$ cat config.mk
export PLATFORM = asap7
export DESIGN_NAME = flag_update_arbiter
export DESIGN_NICKNAME = d
export VERILOG_FILES = /design/src/rtl/flag_update_arbiter.sv
export SDC_FILE = /design/constraint.sdc
export NUM_CORES = 1
export LEC_CHECK = 0
export BUFFER_PORTS_ARGS = -buffer_cell BUFx2_ASAP7_75t_R
export CORE_MARGIN = 1
export CORE_UTILIZATION = 51
export CORNER = TC
export DETAILED_ROUTE_END_ITERATION = 7
export GPL_TIMING_DRIVEN = 0
export PLACE_DENSITY = 0.77
export SYNTH_ARGS = -nofsm -noshare
export SYNTH_HDL_FRONTEND = slang
export SYNTH_SLANG_ARGS = --single-unit
export TNS_END_PERCENT = 20
$ cat constraint.sdc
# times in ps, capacitances in fF
create_clock -name clk -period 270 [get_ports clk]
set_clock_uncertainty 10 [all_clocks]
set_input_delay 13.5 -clock clk [delete_from_list [all_inputs] [get_ports clk]]
set_output_delay 13.5 -clock clk [all_outputs]
set_load 2 [all_outputs]
$ cat src/rtl/flag_update_arbiter.sv
// Purpose: sole writer of the status register; arbitrates ALU/sys flag writes and evaluates B.cond.
// Latency: grant is combinational, the write strobe follows one cycle later, and cond_taken is registered one cycle after accept.
// Backpressure: requests are held until granted; one write per 2+SETTLE_CYCLES cycles; branches stall while a write is pending or in flight.
module flag_update_arbiter #(
  parameter int ARB_MODE      = 0,
  parameter int SETTLE_CYCLES = 1
) (
  input  logic       clk,
  input  logic       reset_n,
  input  logic       alu_req,
  input  logic [3:0] alu_flags,
  output logic       alu_gnt,
  input  logic       sys_req,
  input  logic [3:0] sys_flags,
  output logic       sys_gnt,
  input  logic [3:0] sreg_flags,
  output logic       update_sreg,
  output logic [3:0] flags_out,
  input  logic       cond_req,
  input  logic [3:0] cond_code,
  output logic       cond_ready,
  output logic       cond_valid,
  output logic       cond_taken,
  output logic       busy
);

  typedef enum logic [1:0] {
    S_IDLE   = 2'd0,
    S_ISSUE  = 2'd1,
    S_SETTLE = 2'd2
  } state_t;

  localparam logic [3:0] LP_SETTLE_LAST = 4'(SETTLE_CYCLES - 1);

  state_t     r_state;
  state_t     w_state_nxt;
  logic [3:0] r_settle_cnt;
  logic [3:0] w_settle_cnt_nxt;
  logic       r_rr_last;       // 1: sys was granted last, 0: ALU was
  logic [3:0] r_flags_out;
  logic       r_cond_valid;
  logic       r_cond_taken;
  logic       w_idle;
  logic       w_sys_wins;
  logic       w_cond_result;

  // Flags are {N,Z,C,V}; codes 14 and 15 both mean "always".
  function automatic logic f_cond_eval(input logic [3:0] code, input logic [3:0] f);
    logic n, z, c, v;
    {n, z, c, v} = f;
    case (code)
      4'd0:    f_cond_eval = z;
      4'd1:    f_cond_eval = !z;
      4'd2:    f_cond_eval = c;
      4'd3:    f_cond_eval = !c;
      4'd4:    f_cond_eval = n;
      4'd5:    f_cond_eval = !n;
      4'd6:    f_cond_eval = v;
      4'd7:    f_cond_eval = !v;
      4'd8:    f_cond_eval = c & !z;
      4'd9:    f_cond_eval = !(c & !z);
      4'd10:   f_cond_eval = (n == v);
      4'd11:   f_cond_eval = (n != v);
      4'd12:   f_cond_eval = !z & (n == v);
      4'd13:   f_cond_eval = !(!z & (n == v));
      default: f_cond_eval = 1'b1;
    endcase
  endfunction

  assign update_sreg   = (r_state == S_ISSUE);
  assign busy          = (r_state != S_IDLE);
  assign flags_out     = r_flags_out;
  assign cond_valid    = r_cond_valid;
  assign cond_taken    = r_cond_taken;
  assign w_cond_result = f_cond_eval(cond_code, sreg_flags);

  // Arbitration, branch acceptance and next-state selection.
  always_comb begin
    w_state_nxt      = r_state;
    w_settle_cnt_nxt = r_settle_cnt;
    w_idle           = (r_state == S_IDLE);
    // sys takes a tie in fixed-priority mode, or when ALU had the last grant
    w_sys_wins       = sys_req & (!alu_req | (ARB_MODE != 0) | !r_rr_last);
    alu_gnt          = w_idle & alu_req & !w_sys_wins;
    sys_gnt          = w_idle & sys_req & w_sys_wins;
    // any pending write beats the branch so it always sees the newest flags
    cond_ready       = cond_req & w_idle & !alu_req & !sys_req;
    case (r_state)
      S_IDLE: begin
        if (alu_gnt | sys_gnt) begin
          w_state_nxt = S_ISSUE;
        end
      end
      S_ISSUE: begin
        w_state_nxt      = S_SETTLE;
        w_settle_cnt_nxt = 4'd0;
      end
      S_SETTLE: begin
        w_settle_cnt_nxt = r_settle_cnt + 4'd1;
        if (r_settle_cnt == LP_SETTLE_LAST) begin
          w_state_nxt      = S_IDLE;
          w_settle_cnt_nxt = 4'd0;
        end
      end
      default: begin
        w_state_nxt      = S_IDLE;
        w_settle_cnt_nxt = 4'd0;
      end
    endcase
  end

  // State register, settle counter and round-robin history.
  always_ff @(posedge clk or negedge reset_n) begin
    if (!reset_n) begin
      r_state      <= S_IDLE;
      r_settle_cnt <= 4'd0;
      r_rr_last    <= 1'b1;
    end else begin
      r_state      <= w_state_nxt;
      r_settle_cnt <= w_settle_cnt_nxt;
      if (alu_gnt | sys_gnt) begin
        r_rr_last <= sys_gnt;
      end
    end
  end

  // Capture the winner's flags on the grant edge; they stay put until the next grant.
  always_ff @(posedge clk or negedge reset_n) begin
    if (!reset_n) begin
      r_flags_out <= 4'd0;
    end else if (sys_gnt) begin
      r_flags_out <= sys_flags;
    end else if (alu_gnt) begin
      r_flags_out <= alu_flags;
    end
  end

  // Register the branch result on the accept edge; valid is a one-cycle pulse.
  always_ff @(posedge clk or negedge reset_n) begin
    if (!reset_n) begin
      r_cond_valid <= 1'b0;
      r_cond_taken <= 1'b0;
    end else begin
      r_cond_valid <= cond_ready;
      if (cond_ready) begin
        r_cond_taken <= w_cond_result;
      end
    end
  end

endmodule

==> insert_results.sql, run 1 <==
INSERT INTO impl_metrics (metric_group, metric, value, unit) VALUES
('die', 'std_cell_rows', '18', ''),
('place', 'globalplace.congestion', '0.474', ''),
('clock_network', 'cts_num_sinks', '13', ''),
('place', 'placed_area', '16.6', 'um2'),
('final_layout', 'layout.cells.non_filler', '190', ''),
('routing', 'drt_pre_antenna_iters', '2', ''),
('clock_network', 'tritoncts', 'built', ''),
('worst_setup_path', 'required', '247', 'ps'),
('worst_setup_path', 'path_max_fanout', '6', ''),
('worst_setup_path', 'max_stage_delay', '61', 'ps'),
('global_route', 'global_route_wire_length_before_repair', '378', 'um'),
('place', 'pre_cts_ws', '15.6', 'ps'),
('place', 'placement.io_buffers', '30', ''),
('final_layout', 'nets', '176', ''),
('synth', 'post_synth_inst_count', '97', ''),
('worst_setup_path', 'worstPathBufferInverterCount', '4', ''),
('sta', 'report.final.hold_viol_count', '0', ''),
('min_path', 'hold_path.class', 'in2reg', ''),
('routing', 'routed_wl', '228', 'um'),
('die', 'placeableCoreArea', '24.1', 'um2'),
('synth', 'ys_async_sr_fraction', '100', '%'),
('routing', 'final_antenna_net_count', '0', ''),
('worst_setup_path', 'cp_slowest_cell', 'DFFASRHQNx1_ASAP7_75t_R', ''),
('sta', 'setup_slack', '8.76', 'ps'),
('pwr', 'total_leakage_power', '12.5', 'nW'),
('die', 'die_h', '7.01', 'um'),
('synth', 'synth_sequential_area_ratio', '38.5', '%'),
('routing', 'routed-via-count', '978', ''),
('min_path', 'holdPathStages', '4', ''),
('worst_setup_path', 'critPathArrivalTime', '238', 'ps'),
('die', 'num_io_pins', '32', ''),
('final_layout', 'syn_to_final_growth', '37.7', '%'),
('place', 'placed_cells_incl_taps', '175', ''),
('worst_setup_path', 'critPathCaptureType', 'output port', ''),
('clock_network', 'root_buffer', 'BUFx2_ASAP7_75t_R', ''),
('synth', 'ys_warn_count', '1', ''),
('status', 'run_status', 'complete, no violations', ''),
('final_layout', 'sequential_cell_area', '4.93', 'um2'),
('sta', 'setup_violations', '0', ''),
('die', 'die_w', '7.01', 'um'),
('routing', 'routed_wire_length_per_instance', '1.20', 'um'),
('clock_network', 'number_of_cts_inserted_buffers', '3', ''),
('global_route', 'gr-usage-all-layers', '5.87', '%'),
('worst_setup_path', 'setup.worst_path.start_class', 'flop', ''),
('worst_setup_path', 'reg2regPathDepth', '6', ''),
('clock_network', 'clock_tree.htree_level_count', '1', ''),
('worst_setup_path', 'timing.critical_path.depth', '6', ''),
('sta', 'clock.fmax', '3830', 'MHz'),
('routing', 'remaining_drc_errors', '0', ''),
('routing', 'vias_per_cell', '5.15', ''),
('global_route', 'grt_overflow', '0', ''),
('synth', 'syn_area', '12.8', 'um2'),
('clock_network', 'worst_setup_hold_path_clk_slew', '23', 'ps'),
('synth', 'ys_ff_latch', '13', ''),
('synth', 'mean_instance_size_in_the_synthesized_netlist', '0.132', 'um2'),
('synth', 'yosysUniqueCellTypes', '26', ''),
('worst_setup_path', 'reg2reg_setup_slack', '18', 'ps'),
('sta', 'report.final.slew_viol_count', '0', ''),
('final_layout', 'layout.filler_cells', '137', ''),
('final_layout', 'insertedDiodeCount', '0', ''),
('sta', 'pin_slew_with_the_least_headroom_to_its_limit', '57.6', 'ps'),
('routing', 'initialDrtViolationCount', '13', ''),
('sta', 'timing.final.crit_share', '96.8', '%'),
('sta', 'finalHoldWorstSlack', '2.29', 'ps'),
('pwr', 'worst_ir_drop_vdd', '0.00822', 'V'),
('synth', 'dominantRegCellSynth', 'DFFASRHQNx1_ASAP7_75t_R', ''),
('place', 'dpl.hpwl', '187', 'um'),
('global_route', 'number_of_global_route_vias_before_repair', '976', ''),
('pwr', 'power_per_cell_area', '15500', 'nW/um2'),
('final_layout', 'proportion_of_layout_cells_with_a_drive_suffix_above_1', '48.7', '%'),
('clock_network', 'worstSkewPairLatency', '41', 'ps'),
('worst_setup_path', 'crit_type', 'reg2out', ''),
('sta', 'maxSlewHeadroom', '82.0', '%'),
('final_layout', 'area_of_the_multi_input_gates', '6.44', 'um2'),
('global_route', 'grt_start_max_net_pins', '14', ''),
('worst_setup_path', 'kind_of_cell_adding_the_most_delay_to_the_critical_path', 'simple AND/OR/NAND/NOR gates', ''),
('clock_network', 'cts_buffer_depth', '2', ''),
('final_layout', 'finalInstanceArea', '17.6', 'um2'),
('run', 'number_of_max_capacitance_violations_reported', '0', ''),
('worst_setup_path', 'timing.critical_path.cells', 'BUFx6f, AND2x4, INVx4, OR4x1, INVx1, BUFx2', ''),
('sta', 'post-route-min-period', '261', 'ps'),
('die', 'initial_utilization', '53.0', '%'),
('die', 'area_of_the_die', '49.1', 'um2');
[power by group]
part           switching (mW)  internal, mW
clock                  0.0179        0.0150
combinational          0.0750        0.0758
sequential             0.0141        0.0750
total                   0.107         0.166
[sequential cells by signal, indices dropped and copies added, names as in the netlist]
register / count
cond_taken: 1
r_state: 2
flags_out: 4
cond_valid: 1
r_rr_last: 1
r_settle_cnt: 4
[worst reg2reg max path: stages, from the launching register on]
cell                     delay, ps
DFFASRHQNx1_ASAP7_75t_R         63
BUFx6f_ASAP7_75t_R              23
BUFx3_ASAP7_75t_R               22
OR3x1_ASAP7_75t_R               37
OR2x2_ASAP7_75t_R               29
XOR2x2_ASAP7_75t_R              33
AND2x2_ASAP7_75t_R              19
[path summary, 6_finish.rpt]
path                               from              end
max                          r_state[1]       cond_ready
min                        sys_flags[2]     flags_out[2]
max reg2reg                  r_state[1]  r_settle_cnt[3]
min reg2reg                flags_out[1]     flags_out[1]
max in group asynchronous       reset_n        r_rr_last
min in group asynchronous       reset_n     flags_out[1]
[cell type report]
| class | count | area share, % |
|---|---|---|
| clock buffer | 4 | 1.65 |
| buffer | 2 | 1.24 |
| inverter | 22 | 5.79 |
| multi-input combinational | 58 | 36.6 |
| tie | 13 | 3.23 |
| tap | 36 | 5.96 |
| sequential | 13 | 28.0 |
| timing repair buffer | 42 | 17.6 |
[cell usage after synthesis, types with 2 or more instances]
| cell | count | area (um2) |
|---|---|---|
| AND2x2_ASAP7_75t_R | 3 | 0.262 |
| AND3x1_ASAP7_75t_R | 7 | 0.612 |
| AO21x1_ASAP7_75t_R | 3 | 0.262 |
| AOI21x1_ASAP7_75t_R | 6 | 0.700 |
| BUFx6f_ASAP7_75t_R | 2 | 0.292 |
| DFFASRHQNx1_ASAP7_75t_R | 13 | 4.93 |
| INVx1_ASAP7_75t_R | 20 | 0.875 |
| NAND2x1_ASAP7_75t_R | 7 | 0.612 |
| OA211x2_ASAP7_75t_R | 6 | 0.700 |
| OA21x2_ASAP7_75t_R | 5 | 0.510 |
| OAI21x1_ASAP7_75t_R | 3 | 0.350 |
| OR2x2_ASAP7_75t_R | 3 | 0.262 |
| OR3x1_ASAP7_75t_R | 2 | 0.175 |
| XNOR2x2_ASAP7_75t_R | 2 | 0.321 |
| XOR2x2_ASAP7_75t_R | 4 | 0.642 |
[cell usage in the layout (no fill, tap or decap)]
cell type / synthesis / layout
AND2x2_ASAP7_75t_R: 3 / 3
AND2x4_ASAP7_75t_R: 1 / 1
AND3x1_ASAP7_75t_R: 7 / 7
AO21x1_ASAP7_75t_R: 3 / 3
AO221x1_ASAP7_75t_R: 1 / 1
AOI211x1_ASAP7_75t_R: 1 / 1
AOI21x1_ASAP7_75t_R: 6 / 6
BUFx2_ASAP7_75t_R: 1 / 44
BUFx3_ASAP7_75t_R: 0 / 3
BUFx6f_ASAP7_75t_R: 2 / 1
DFFASRHQNx1_ASAP7_75t_R: 13 / 13
INVx1_ASAP7_75t_R: 20 / 20
INVx2_ASAP7_75t_R: 1 / 1
INVx4_ASAP7_75t_R: 1 / 1
NAND2x1_ASAP7_75t_R: 7 / 7
NOR2x1_ASAP7_75t_R: 1 / 1
NOR3x1_ASAP7_75t_R: 1 / 1
OA211x2_ASAP7_75t_R: 6 / 6
OA21x2_ASAP7_75t_R: 5 / 5
OA31x2_ASAP7_75t_R: 1 / 1
OAI21x1_ASAP7_75t_R: 3 / 3
OR2x2_ASAP7_75t_R: 3 / 3
OR3x1_ASAP7_75t_R: 2 / 2
OR4x1_ASAP7_75t_R: 1 / 1
TIEHIx1_ASAP7_75t_R: 1 / 13
XNOR2x2_ASAP7_75t_R: 2 / 2
XOR2x2_ASAP7_75t_R: 4 / 4
[per-stage QoR]
stage	utilization, %	TNS, ps	power (mW)
CTS	72.5	0	0.272
global route	73.0	-0.0377	0.285
detailed placement	68.6	0	0.237
finish	73.0	0	0.273
global placement	68.6	0	0.235
floorplan	-	0	0.198
[logic make-up after synthesis]
kind of cell              Yosys count  share of synthesized area, %
other                               1                         0.342
and+or+nand+nor                    26                          18.9
AOI/OAI and AO/OA                  26                          23.9
buffers and inverters              25                          10.8
xor gates and xnor gates            6                          7.52
DFF                                13                          38.5
[what timing repair did]
action / CTS / global route
resized for setup: 0 / 0
endpoints found under the setup margin: 0 / 2
hold buffers: 9 / 0
hold endpoints to repair: 18 / 0
setup buffers: 0 / 3
[metal layers]
metal  GRT usage (%)  wire, um  vias up  share of wire [%]
M7                 0         0        -                  0
M6                 0         0        0                  0
M5              3.70        17        0                7.5
M4              3.20        24       18                 11
M3              11.2       108       59                 47
M2              11.0        78      488                 34
M1                 -         -      413                  -
Note: power is estimated with default switching activity, not from simulation.
==> run 2: changes to the inputs <==
--- a/config.mk
+++ b/config.mk
@@ -9,6 +9,7 @@
 export CORE_MARGIN = 1
 export CORE_UTILIZATION = 51
 export CORNER = TC
+export CTS_CLUSTER_SIZE = 20
 export DETAILED_ROUTE_END_ITERATION = 7
 export GPL_TIMING_DRIVEN = 0
 export PLACE_DENSITY = 0.77
==> constraint.sdc (replaced) <==
# times in ps, capacitances in fF
create_clock -name clk -period 270 [get_ports clk]
set_clock_uncertainty 10 [all_clocks]
set_input_delay 27 -clock clk [delete_from_list [all_inputs] [get_ports clk]]
set_output_delay 27 -clock clk [all_outputs]
set_load 2 [all_outputs]
==> insert_results.sql, run 2 (same netlist as run 1, synthesis figures left out) <==
INSERT INTO impl_metrics (metric_group, metric, value, unit) VALUES
('worst_setup_path', 'crit_type', 'reg2out', ''),
('worst_setup_path', 'critPathCaptureType', 'output port', ''),
('pwr', 'total_leakage_power', '12.3', 'nW'),
('global_route', 'number_of_global_route_vias_before_repair', '971', ''),
('worst_setup_path', 'setup.worst_path.start_class', 'flop', ''),
('global_route', 'grt_overflow', '0', ''),
('pwr', 'combinational_group_share_of_total_power', '56.1', '%'),
('clock_network', 'clock_tree.htree_level_count', '1', ''),
('place', 'placement.io_buffers', '30', ''),
('pwr', 'power_per_cell_area', '15900', 'nW/um2'),
('die', 'std_cell_rows', '18', ''),
('place', 'dpl.hpwl', '187', 'um'),
('routing', 'final_antenna_net_count', '0', ''),
('clock_network', 'cts_num_sinks', '13', ''),
('clock_network', 'number_of_cts_inserted_buffers', '3', ''),
('clock_network', 'root_buffer', 'BUFx2_ASAP7_75t_R', ''),
('global_route', 'grt_start_max_net_pins', '14', ''),
('global_route', 'global_route_wire_length_before_repair', '372', 'um'),
('sta', 'clock.fmax', '3740', 'MHz'),
('die', 'initial_utilization', '53.0', '%'),
('worst_setup_path', 'path_max_fanout', '6', ''),
('worst_setup_path', 'required', '233', 'ps'),
('clock_network', 'worstSkewPairLatency', '41', 'ps'),
('run', 'number_of_max_capacitance_violations_reported', '0', ''),
('die', 'area_of_the_die', '49.1', 'um2'),
('sta', 'post-route-min-period', '267', 'ps'),
('min_path', 'hold_path.class', 'in2async', ''),
('worst_setup_path', 'critPathArrivalTime', '230', 'ps'),
('final_layout', 'proportion_of_layout_cells_with_a_drive_suffix_above_1', '46.6', '%'),
('sta', 'grt_setup_unrepaired', 'yes', ''),
('pwr', 'internal_power', '0.169', 'mW'),
('sta', 'report.final.hold_viol_count', '0', ''),
('worst_setup_path', 'reg2reg_setup_slack', '18', 'ps'),
('worst_setup_path', 'rr_startpoint', 'r_state[1]', ''),
('sta', 'timing.final.crit_share', '99.0', '%'),
('clock_network', 'cts_buffer_depth', '2', ''),
('sta', 'pin_slew_with_the_least_headroom_to_its_limit', '58.0', 'ps'),
('pwr', 'report.power.total', '0.276', 'mW'),
('routing', 'vias_per_cell', '5.19', ''),
('final_layout', 'most_common_library_cell_in_the_layout_ignoring_fill_and_taps', 'BUFx2_ASAP7_75t_R', ''),
('routing', 'initialDrtViolationCount', '10', ''),
('place', 'globalplace.congestion', '0.474', ''),
('final_layout', 'insertedDiodeCount', '0', ''),
('final_layout', 'syn_to_final_growth', '35.1', '%'),
('global_route', 'gr-usage-all-layers', '5.72', '%'),
('pwr', 'power.switching_fraction', '38.9', '%'),
('worst_setup_path', 'r2r_end', 'r_settle_cnt[3]', ''),
('final_layout', 'utilization', '71.6', '%'),
('pwr', 'worst_ir_drop_vdd', '0.00780', 'V'),
('pwr', 'netSwitchingPower', '0.107', 'mW'),
('routing', 'routed_wl', '219', 'um'),
('clock_network', 'worst_setup_hold_path_clk_slew', '24', 'ps'),
('sta', 'maxSlewHeadroom', '81.9', '%'),
('final_layout', 'most_used_cells_in_the_layout_excluding_fill_and_tap_cells', '35 x BUFx2_ASAP7_75t_R, 20 x INVx1_ASAP7_75t_R, 13 x DFFASRHQNx1_ASAP7_75t_R, 13 x TIEHIx1_ASAP7_75t_R', ''),
('die', 'die_w', '7.01', 'um'),
('place', 'placed_area', '16.6', 'um2'),
('sta', 'setup_violations', '0', ''),
('die', 'placeableCoreArea', '24.1', 'um2'),
('final_layout', 'finalInstanceArea', '17.3', 'um2'),
('sta', 'finalHoldWorstSlack', '4.27', 'ps'),
('routing', 'routed_wire_length_per_instance', '1.19', 'um'),
('pwr', 'power.clock.fraction', '12.0', '%'),
('pwr', 'power.share.sequential', '31.9', '%'),
('sta', 'report.final.slew_viol_count', '0', ''),
('routing', 'remaining_drc_errors', '0', ''),
('clock_network', 'tritoncts', 'built', ''),
('die', 'num_io_pins', '32', ''),
('worst_setup_path', 'reg2regPathDepth', '6', ''),
('routing', 'routed-via-count', '955', ''),
('routing', 'drt_pre_antenna_iters', '2', ''),
('die', 'die_h', '7.01', 'um'),
('status', 'run_status', 'complete, no violations', ''),
('final_layout', 'nets', '170', '');
[run 2: changes by cell type in the layout (fill, tap and decap cells not counted)]
cell,delta
BUFx6f_ASAP7_75t_R,+1
BUFx3_ASAP7_75t_R,+2
BUFx2_ASAP7_75t_R,-9
[run 2: what timing repair did]
item	CTS	global route
gates resized for setup	2	0
hold endpoints to repair	13	0
pin swaps	2	1
hold buffers	2	0
setup buffers	3	1
setup endpoints to repair	2	2
[run 2: layout make-up]
cell class                      instances  area (um2)
Multi-Input combinational cell         58        6.44
Buffer                                  2       0.219
Timing Repair Buffer                   36        2.77
Tap cell                               36        1.05
Fill cell                             135        6.85
Sequential cell                        13        4.93
Tie cell                               13       0.569
Clock buffer                            4       0.292
Inverter                               22        1.02
[run 2: critical path, stage by stage, from the launching register on]
cell                     delay [ps]
DFFASRHQNx1_ASAP7_75t_R          61
BUFx6f_ASAP7_75t_R               20
AND2x4_ASAP7_75t_R               24
INVx4_ASAP7_75t_R                 8
OR4x1_ASAP7_75t_R                40
INVx1_ASAP7_75t_R                14
BUFx3_ASAP7_75t_R                20
[run 2: routing by layer]
layer / wire, um / vias up / global-route usage [%]
M1: - / 401 / -
M2: 77 / 484 / 10.9
M3: 104 / 52 / 11.0
M4: 21 / 18 / 3.03
M5: 14 / 0 / 3.36
M6: 0 / 0 / 0
M7: 0 / - / 0
[run 2: metrics by stage]
step	setup WS, ps	TNS (ps)	std cells
6_report	2.64	0	184
5_1_grt	-6.17	-6.17	184
4_1_cts	1.29	0	183
3_5_place_dp	15.6	0	175
3_3_place_gp	16.3	0	175
2_1_floorplan	22.4	0	109
[run 2: worst max path at each step]
stage	start	to	slack, ps	cells after the start
2_1_floorplan	r_state[1]	flags_out[1]	22	6
3_3_place_gp	r_state[1]	flags_out[2]	16	6
3_5_place_dp	r_state[1]	flags_out[3]	16	6
4_1_cts	r_state[1]	cond_ready	1	6
5_1_grt	r_state[1]	cond_ready	-6	6
6_report	r_state[1]	cond_ready	3	6
[run 2: power groups by stage]
stage	Sequential [mW]	Combinational [mW]	Clock, mW
after floorplan	0.0896	0.109	0
after global placement	0.0909	0.144	0
after detailed placement	0.0913	0.146	0
after CTS	0.0882	0.152	0.0333
after global routing	0.0892	0.163	0.0354
final	0.0879	0.155	0.0330
